===== config.mk =====
export PLATFORM = asap7
export DESIGN_NAME = conv_bias_stream_gen
export DESIGN_NICKNAME = d
export VERILOG_FILES = /design/src/rtl/conv_bias_stream_gen_pkg.sv /design/src/rtl/conv_bias_stream_gen_word_fifo.sv /design/src/rtl/conv_bias_stream_gen.sv
export SDC_FILE = /design/constraint.sdc
export NUM_CORES = 2
export LEC_CHECK = 0
export ABC_AREA = 0
export BUFFER_PORTS_ARGS = -buffer_cell BUFx2_ASAP7_75t_R
export CELL_PAD_IN_SITES_DETAIL_PLACEMENT = 1
export CELL_PAD_IN_SITES_GLOBAL_PLACEMENT = 2
export CORE_MARGIN = 0.75
export CORE_UTILIZATION = 37
export CORNER = BC
export CTS_CLUSTER_SIZE = 16
export DETAILED_ROUTE_END_ITERATION = 16
export PLACE_DENSITY = 0.81
export RECOVER_POWER = 25
export SKIP_LAST_GASP = 1
export SLEW_MARGIN = 20
export SYNTH_ARGS = -nofsm -noshare
export SYNTH_HDL_FRONTEND = slang
export SYNTH_SLANG_ARGS = --single-unit

===== constraint.sdc =====
# times in ps, capacitances in fF
create_clock -name clk -period 800 [get_ports clk]
set_clock_uncertainty 20 [all_clocks]
set_input_delay 40 -clock clk [delete_from_list [all_inputs] [get_ports clk]]
set_output_delay 40 -clock clk [all_outputs]
set_load 1 [all_outputs]

===== src/rtl/conv_bias_stream_gen_pkg.sv =====
// Shared types and defaults for the Conv-engine bias stream generator.
// Mode encodings, FSM states, and the raw-mode decoder live here.
package conv_bias_stream_gen_pkg;

    localparam int BM_DATA_WIDTH = 512;
    localparam int BM_DEPTH      = 4096;
    localparam int M_DEFAULT     = 64;

    typedef enum logic [1:0] {
        BIAS_MODE_CH    = 2'd0,
        BIAS_MODE_BCAST = 2'd1,
        BIAS_MODE_ZERO  = 2'd2,
        BIAS_MODE_RSVD  = 2'd3
    } bias_mode_e;

    typedef enum logic [1:0] {
        ST_IDLE  = 2'd0,
        ST_RUN   = 2'd1,
        ST_DRAIN = 2'd2,
        ST_DONE  = 2'd3
    } gen_state_e;

    // The reserved encoding behaves exactly like zero-bias mode.
    function automatic bias_mode_e decode_mode(input logic [1:0] mode_raw);
        bias_mode_e m;
        case (mode_raw)
            2'd0:    m = BIAS_MODE_CH;
            2'd1:    m = BIAS_MODE_BCAST;
            default: m = BIAS_MODE_ZERO;
        endcase
        return m;
    endfunction

endpackage


===== src/rtl/conv_bias_stream_gen_word_fifo.sv =====
// First-word-fall-through buffer holding whole BM words awaiting unpack.
// srst empties the buffer synchronously; pushes into a full buffer are ignored.
module conv_bias_word_fifo #(
    parameter int DW    = 512,
    parameter int DEPTH = 4,
    localparam int CW   = $clog2(DEPTH + 1),
    localparam int PW   = (DEPTH > 1) ? $clog2(DEPTH) : 1
) (
    input  logic          clk,
    input  logic          rst_n,
    input  logic          srst,
    input  logic          push,
    input  logic [DW-1:0] din,
    input  logic          pop,
    output logic [DW-1:0] dout,
    output logic [CW-1:0] count,
    output logic          empty,
    output logic          full
);

    logic [DW-1:0] mem_r [DEPTH];
    logic [PW-1:0] wr_ptr_r;
    logic [PW-1:0] rd_ptr_r;
    logic [CW-1:0] count_r;
    logic          do_push_s;
    logic          do_pop_s;

    function automatic logic [PW-1:0] ptr_inc(input logic [PW-1:0] p);
        if (p == PW'(DEPTH - 1)) begin
            return '0;
        end else begin
            return p + PW'(1);
        end
    endfunction

    assign empty     = (count_r == '0);
    assign full      = (count_r == CW'(DEPTH));
    assign do_push_s = push && !full;
    assign do_pop_s  = pop && !empty;
    assign dout      = mem_r[rd_ptr_r];
    assign count     = count_r;

    // Pointer and occupancy tracking.
    always_ff @(posedge clk or negedge rst_n) begin
        if (!rst_n) begin
            wr_ptr_r <= '0;
            rd_ptr_r <= '0;
            count_r  <= '0;
        end else if (srst) begin
            wr_ptr_r <= '0;
            rd_ptr_r <= '0;
            count_r  <= '0;
        end else begin
            if (do_push_s) begin
                wr_ptr_r <= ptr_inc(wr_ptr_r);
            end
            if (do_pop_s) begin
                rd_ptr_r <= ptr_inc(rd_ptr_r);
            end
            case ({do_push_s, do_pop_s})
                2'b10:   count_r <= count_r + CW'(1);
                2'b01:   count_r <= count_r - CW'(1);
                default: count_r <= count_r;
            endcase
        end
    end

    // Word storage; contents are don't-care until written.
    always_ff @(posedge clk) begin
        if (do_push_s) begin
            mem_r[wr_ptr_r] <= din;
        end
    end

endmodule


===== src/rtl/conv_bias_stream_gen.sv =====
// Bias feeder: reads bias words from BM, unpacks lanes into the Bias FIFO,
// repeating the sequence per X round; supports broadcast and zero-bias modes.
module conv_bias_stream_gen
    import conv_bias_stream_gen_pkg::*;
#(
    parameter int BM_DW    = BM_DATA_WIDTH,
    parameter int BM_AW    = $clog2(BM_DEPTH),
    parameter int BIAS_W   = 64,
    parameter int M        = M_DEFAULT,
    parameter int RD_LAT   = 2,
    parameter int WF_DEPTH = 4
) (
    input  logic              clk,
    input  logic              rst_n,
    input  logic              start_pulse,
    input  logic              abort,
    input  logic [1:0]        mode,
    input  logic [BM_AW-1:0]  B_addr,
    input  logic [15:0]       n_X_rnd_minus_1,
    input  logic [15:0]       n_W_rnd_minus_1,
    output logic              busy,
    output logic              done,
    output logic              bm_rd_en,
    output logic [BM_AW-1:0]  bm_rd_addr,
    input  logic [BM_DW-1:0]  bm_dout,
    input  logic              bm_dout_vld,
    output logic              fifo_wr_en,
    output logic [BIAS_W-1:0] fifo_din,
    input  logic              fifo_prog_full
);

    localparam int N      = BM_DW / BIAS_W;
    localparam int LANE_W = (N > 1) ? $clog2(N) : 1;
    localparam int CW     = $clog2(WF_DEPTH + 1);
    localparam int IW     = CW + 1;

    if (M % N != 0) begin : g_bad_m
        $error("conv_bias_stream_gen: M must be a multiple of BM_DW/BIAS_W");
    end
    if (WF_DEPTH < RD_LAT + 2) begin : g_bad_depth
        $error("conv_bias_stream_gen: WF_DEPTH must be at least RD_LAT+2");
    end

    gen_state_e        state_r;
    gen_state_e        state_next;
    bias_mode_e        mode_r;
    logic [BM_AW-1:0]  base_addr_r;
    logic [BM_AW-1:0]  addr_r;
    logic [15:0]       nx_r;
    logic [15:0]       x_cnt_r;
    logic [31:0]       w_cnt_r;
    logic [31:0]       wpr_r;
    logic [31:0]       total_r;
    logic [31:0]       wr_cnt_r;
    logic [LANE_W-1:0] lane_r;
    logic [IW-1:0]     inflight_r;
    logic [IW-1:0]     drop_r;
    logic [BIAS_W-1:0] bcast_r;
    logic              bcast_vld_r;

    logic              busy_r;
    logic              done_r;
    logic              bm_rd_en_r;
    logic [BM_AW-1:0]  bm_rd_addr_r;
    logic              fifo_wr_en_r;
    logic [BIAS_W-1:0] fifo_din_r;

    logic              start_s;
    logic              active_s;
    logic              credit_ok_s;
    logic              issue_s;
    logic              round_end_s;
    logic              last_word_s;
    logic              rd_data_ok_s;
    logic              data_drop_s;
    logic              push_s;
    logic              pop_s;
    logic              emit_ok_s;
    logic              emit_s;
    logic              last_emit_s;
    logic [BIAS_W-1:0] emit_data_s;
    logic [IW-1:0]     inflight_upd_s;

    logic [BM_DW-1:0]  wf_dout;
    logic [CW-1:0]     wf_count;
    logic              wf_empty;
    logic              wf_full;

    assign start_s     = (state_r == ST_IDLE) && start_pulse && !abort;
    assign active_s    = (state_r == ST_RUN) || (state_r == ST_DRAIN);
    // Buffered plus outstanding words must never exceed the buffer, so no return can be lost.
    assign credit_ok_s = (IW'(wf_count) + inflight_r) < IW'(WF_DEPTH);
    assign issue_s     = (state_r == ST_RUN) && !abort && (mode_r != BIAS_MODE_ZERO) && credit_ok_s;
    assign round_end_s = (w_cnt_r == wpr_r - 32'd1);
    assign last_word_s = (mode_r == BIAS_MODE_BCAST) || ((x_cnt_r == nx_r) && round_end_s);

    // Returns belonging to an aborted operation are discarded in order.
    assign data_drop_s  = bm_dout_vld && (drop_r != '0);
    assign rd_data_ok_s = bm_dout_vld && (drop_r == '0) && active_s;
    assign push_s       = rd_data_ok_s && (mode_r == BIAS_MODE_CH) && !wf_full;

    assign emit_s      = emit_ok_s && active_s && !fifo_prog_full && !abort;
    assign pop_s       = emit_s && (mode_r == BIAS_MODE_CH) && (lane_r == LANE_W'(N - 1));
    assign last_emit_s = emit_s && (wr_cnt_r == total_r - 32'd1);

    assign inflight_upd_s = inflight_r + IW'(issue_s) - IW'(rd_data_ok_s);

    conv_bias_word_fifo #(
        .DW    (BM_DW),
        .DEPTH (WF_DEPTH)
    ) u_word_fifo (
        .clk   (clk),
        .rst_n (rst_n),
        .srst  (abort),
        .push  (push_s),
        .din   (bm_dout),
        .pop   (pop_s),
        .dout  (wf_dout),
        .count (wf_count),
        .empty (wf_empty),
        .full  (wf_full)
    );

    // Source selection for the next bias value.
    always_comb begin
        emit_ok_s   = 1'b0;
        emit_data_s = '0;
        case (mode_r)
            BIAS_MODE_CH: begin
                emit_ok_s   = !wf_empty;
                emit_data_s = wf_dout[lane_r * BIAS_W +: BIAS_W];
            end
            BIAS_MODE_BCAST: begin
                emit_ok_s   = bcast_vld_r;
                emit_data_s = bcast_r;
            end
            default: begin
                emit_ok_s   = 1'b1;
                emit_data_s = '0;
            end
        endcase
    end

    // Next-state logic; abort overrides everything, including a coincident start.
    always_comb begin
        state_next = state_r;
        case (state_r)
            ST_IDLE: begin
                if (start_s) begin
                    state_next = ST_RUN;
                end else begin
                    state_next = ST_IDLE;
                end
            end
            ST_RUN: begin
                if (abort) begin
                    state_next = ST_IDLE;
                end else if (last_emit_s) begin
                    state_next = ST_DONE;
                end else if (issue_s && last_word_s) begin
                    state_next = ST_DRAIN;
                end else begin
                    state_next = ST_RUN;
                end
            end
            ST_DRAIN: begin
                if (abort) begin
                    state_next = ST_IDLE;
                end else if (last_emit_s) begin
                    state_next = ST_DONE;
                end else begin
                    state_next = ST_DRAIN;
                end
            end
            ST_DONE: state_next = ST_IDLE;
            default: state_next = ST_IDLE;
        endcase
    end

    // State register.
    always_ff @(posedge clk or negedge rst_n) begin
        if (!rst_n) begin
            state_r <= ST_IDLE;
        end else begin
            state_r <= state_next;
        end
    end

    // Instruction latch, address/round counters, lane index and write count.
    always_ff @(posedge clk or negedge rst_n) begin
        if (!rst_n) begin
            mode_r      <= BIAS_MODE_CH;
            base_addr_r <= '0;
            addr_r      <= '0;
            nx_r        <= 16'd0;
            x_cnt_r     <= 16'd0;
            w_cnt_r     <= 32'd0;
            wpr_r       <= 32'd0;
            total_r     <= 32'd0;
            wr_cnt_r    <= 32'd0;
            lane_r      <= '0;
            bcast_r     <= '0;
            bcast_vld_r <= 1'b0;
        end else if (start_s) begin
            mode_r      <= decode_mode(mode);
            base_addr_r <= B_addr;
            addr_r      <= B_addr;
            nx_r        <= n_X_rnd_minus_1;
            x_cnt_r     <= 16'd0;
            w_cnt_r     <= 32'd0;
            wpr_r       <= (32'(n_W_rnd_minus_1) + 32'd1) * 32'(M / N);
            total_r     <= (32'(n_X_rnd_minus_1) + 32'd1) * (32'(n_W_rnd_minus_1) + 32'd1) * 32'(M);
            wr_cnt_r    <= 32'd0;
            lane_r      <= '0;
            bcast_vld_r <= 1'b0;
        end else if (abort) begin
            lane_r      <= '0;
            bcast_vld_r <= 1'b0;
        end else begin
            if (issue_s && (mode_r == BIAS_MODE_CH)) begin
                if (round_end_s) begin
                    w_cnt_r <= 32'd0;
                    addr_r  <= base_addr_r;
                    x_cnt_r <= x_cnt_r + 16'd1;
                end else begin
                    w_cnt_r <= w_cnt_r + 32'd1;
                    addr_r  <= addr_r + BM_AW'(1);
                end
            end
            if (rd_data_ok_s && (mode_r == BIAS_MODE_BCAST)) begin
                bcast_r     <= bm_dout[BIAS_W-1:0];
                bcast_vld_r <= 1'b1;
            end
            if (emit_s) begin
                wr_cnt_r <= wr_cnt_r + 32'd1;
                lane_r   <= pop_s ? '0 : lane_r + LANE_W'(1);
            end
        end
    end

    // Outstanding-read credit; on abort the in-flight reads become reads to discard.
    always_ff @(posedge clk or negedge rst_n) begin
        if (!rst_n) begin
            inflight_r <= '0;
            drop_r     <= '0;
        end else if (abort) begin
            inflight_r <= '0;
            drop_r     <= drop_r - IW'(data_drop_s) + inflight_upd_s;
        end else begin
            inflight_r <= inflight_upd_s;
            drop_r     <= drop_r - IW'(data_drop_s);
        end
    end

    // Registered outputs.
    always_ff @(posedge clk or negedge rst_n) begin
        if (!rst_n) begin
            busy_r       <= 1'b0;
            done_r       <= 1'b0;
            bm_rd_en_r   <= 1'b0;
            bm_rd_addr_r <= '0;
            fifo_wr_en_r <= 1'b0;
            fifo_din_r   <= '0;
        end else begin
            busy_r       <= (state_next != ST_IDLE);
            done_r       <= (state_r == ST_DONE) && !abort;
            bm_rd_en_r   <= issue_s;
            fifo_wr_en_r <= emit_s;
            if (issue_s) begin
                bm_rd_addr_r <= addr_r;
            end
            if (emit_s) begin
                fifo_din_r <= emit_data_s;
            end
        end
    end

    assign busy       = busy_r;
    assign done       = done_r;
    assign bm_rd_en   = bm_rd_en_r;
    assign bm_rd_addr = bm_rd_addr_r;
    assign fifo_wr_en = fifo_wr_en_r;
    assign fifo_din   = fifo_din_r;

endmodule

==> impl_metrics.yaml <==
detailed_routing:
  via_per_inst: 7.47
  drt-m2-wl_mm: 20.1
  dr_wl_m3_mm: 30.3
  drc_errors: 0
  vias: 146000
  first_pass_iters: 6
  finalWirelength_mm: 58.2
  routed-wl-m4_mm: 5.98
  antenna_left: 0
  drt-initial-drc-count: 3044
  avgRoutedWirePerCell_um: 2.99
final_layout:
  nets: 19400
  fill_cells: 31400
  area.growth.synth_to_final_pct: 26.9
  seq_area_um2: 722
  final_area_um2: 2190
  multi_input_area_um2: 876
  mostFrequentLayoutCell: "BUFx2"
  final_cell_mix: "BUFx2 (5,514), AO21x1 (2,472), NOR2x1 (2,258)"
  drive_gt1_frac: 0.411
  diodes: 0
run:
  drv_cap: 3
logic_synthesis:
  synth_cell_types: 44
  syn_area_um2: 1730
  synth-async-reset-ratio: 0.139
  synth-seq-area-share: 0.419
  syn-instance-count: 13500
  ys_ff_latch: 2378
  yosys_warnings: 1
  synth_area_per_cell_um2: 0.127
  synth_ff_type: "DFFHQNx1"
clock_tree:
  clockRootBuffer: "BUFx16f"
  post-cts-setup-buffers: 0
  cts_buffer_depth: 4
  ctsHoldBuffers: 2941
  cts_tree: "built"
  clkSinkCount: 2378
  insertion_delay_ps: 108
  htreeDepth: 4
  cts_made_buffers: 171
  clk_pin_slew_ps: 11
die:
  start_util: 0.372
  ioPinCount: 644
  die_area_um2: 4870
  rows: 252
  die_height_um: 69.8
  core_um2: 4640
  dieWidth_um: 69.8
timing:
  report.final.slew_viol_count: 325
  hold_violations: 0
  post-route-period-util: 0.943
  period_minus_slack_ps: 754
  finalSetupViolations: 0
  rsz0062_at_grt: "no"
  hold_ws_ps: 7.60
  fmax_mhz: 1330
  relSlewSlack: -0.974
  worst_slew_pin_slew_ps: 632
worst_setup_path:
  cpMaxStageDelayCell: "FAx1"
  crit_type: "in -> reg"
  crit_arrival_ps: 811
  setup.worst_path.end_class: "flop"
  path_max_fanout: 6
  path_common_cell: "FAx1"
  required_ps: 857
  startpoint_type: "input pin"
  max_stage_delay_ps: 65
run_status:
  violations: "max-capacitance violations, max-slew violations"
  status: "finished with violations"
global_routing:
  grt-ovfl-total: 0
  grt_use_total: 0.128
  first_global_vias: 124000
  grt_max_degree: 133
  grt_pass1_wl_mm: 77.1
power:
  p_leak_uw: 1.46
  vdd_drop_max_mv: 10.8
  p_per_area_nw_per_um2: 8160
placement:
  post_dp_cell_area_um2: 1760
  port_buffers: 643
  dpl.hpwl_mm: 34.1
  gp_congestion: 0.586
min_path:
  hp-class: "in -> reg"
-- kinds of logic after synthesis --
group,after synthesis,synth area share
simple gates,4394,0.224
compound gates,4096,0.238
flops,2378,0.419
buf+inv,2223,0.0738
xor+xnor,247,0.0230
fa+ha+maj,202,0.0230
other cells,1,0.0000253
-- path summary, 6_finish.rpt --
check                                           startpoint                                   to  slack [ps]  cells after the start
worst max-delay path                    n_X_rnd_minus_1[3]              total_r[30]$_DFFE_PN0P_          46                     32
worst min-delay path                          bm_dout[254]  u_word_fifo.mem_r[1][254]$_DFFE_PP_           8                      7
worst max register to register         drop_r[0]$_DFF_PN0_   u_word_fifo.mem_r[1][72]$_DFFE_PP_          97                      8
worst min register to register  base_addr_r[0]$_DFFE_PN0P_           base_addr_r[0]$_DFFE_PN0P_          18                      1
max in group asynchronous                            rst_n              bcast_r[48]$_DFFE_PN0P_         547                      9
min in group asynchronous                            rst_n              bcast_r[11]$_DFFE_PN0P_          55                      8
-- state kept, by name, summed over array words and instances, names as in the netlist, 17 cells and up --
name               cells
bcast_r               64
fifo_din              64
total_r               26
u_word_fifo.mem_r   2048
w_cnt_r               32
wpr_r                 17
wr_cnt_r              32
-- metal layers --
metal	GRT usage	share of wire
M7	0	0
M6	0	0.00079
M5	0.0320	0.031
M4	0.0413	0.10
M3	0.271	0.52
M2	0.279	0.35
-- area by class of cell --
type,count,share of cell area
multi-input cells,8939,0.400
flip-flops and latches,2378,0.330
repair buffers,5658,0.192
clock buffers,223,0.0362
inverters,1200,0.0240
well taps,758,0.0101
tie cells,330,0.00659
clock inverters,9,0.00136
-- power by group --
part           total [µW]  internal [µW]  switching [µW]  leakage, µW
registers            6350           5670             680        0.300
logic                6780           3830            2950         1.07
clock network        4750           2970            1770       0.0828
-- stage by stage --
step	TNS (ps)	power, µW	util	std cells	setup slack (ps)
final	0	17900	0.471	19500	45.9
after floorplan	0	11500	-	13900	3.05
after global placement	-27.6	12400	0.378	14500	-14.7
after global routing	0	18300	0.471	19500	28.6
after detailed placement	-33.3	12500	0.378	14500	-14.3
after CTS	0	17500	0.442	17600	98.5
-- synthesized netlist by cell type, types with 4 or more instances --
cell type    number  share of area
AO32x1           19         0.0013
INVx1          1200          0.030
OAI21x1         297          0.020
AND4x1           30         0.0018
NAND3x1           9        0.00084
AO21x1         2472           0.13
NAND2x1         934          0.047
AND2x2          206          0.010
MAJx2            22         0.0017
OA22x2            5        0.00042
XNOR2x2         136          0.013
FAx1            180          0.021
OR3x1           359          0.018
OA21x2          167         0.0099
NOR2x1         2258           0.11
BUFx2          1017          0.043
DFFASRHQNx1     330          0.072
OR5x1            11        0.00074
AOI21x1          73         0.0049
OA211x2         877          0.059
AO221x1         114         0.0096
AND3x1          254          0.013
OR4x1            54         0.0032
AND5x1           10        0.00068
DFFHQNx1       2048           0.35
OR2x2           267          0.014
OAI22x1           4        0.00034
AOI22x1          47         0.0040
XOR2x2          110          0.010
BUFx5             4        0.00027
-- worst max-delay path, delay by kind of cell --
| family | cells | cell delay (ps) |
|---|---|---|
| xor gates and xnor gates | 2 | 63 |
| adders and majority gates | 6 | 250 |
| AOI/OAI and AO/OA | 2 | 40 |
| and+or+nand+nor | 14 | 299 |
| buffers and inverters | 8 | 112 |
Power figures use the tool's default switching activity.
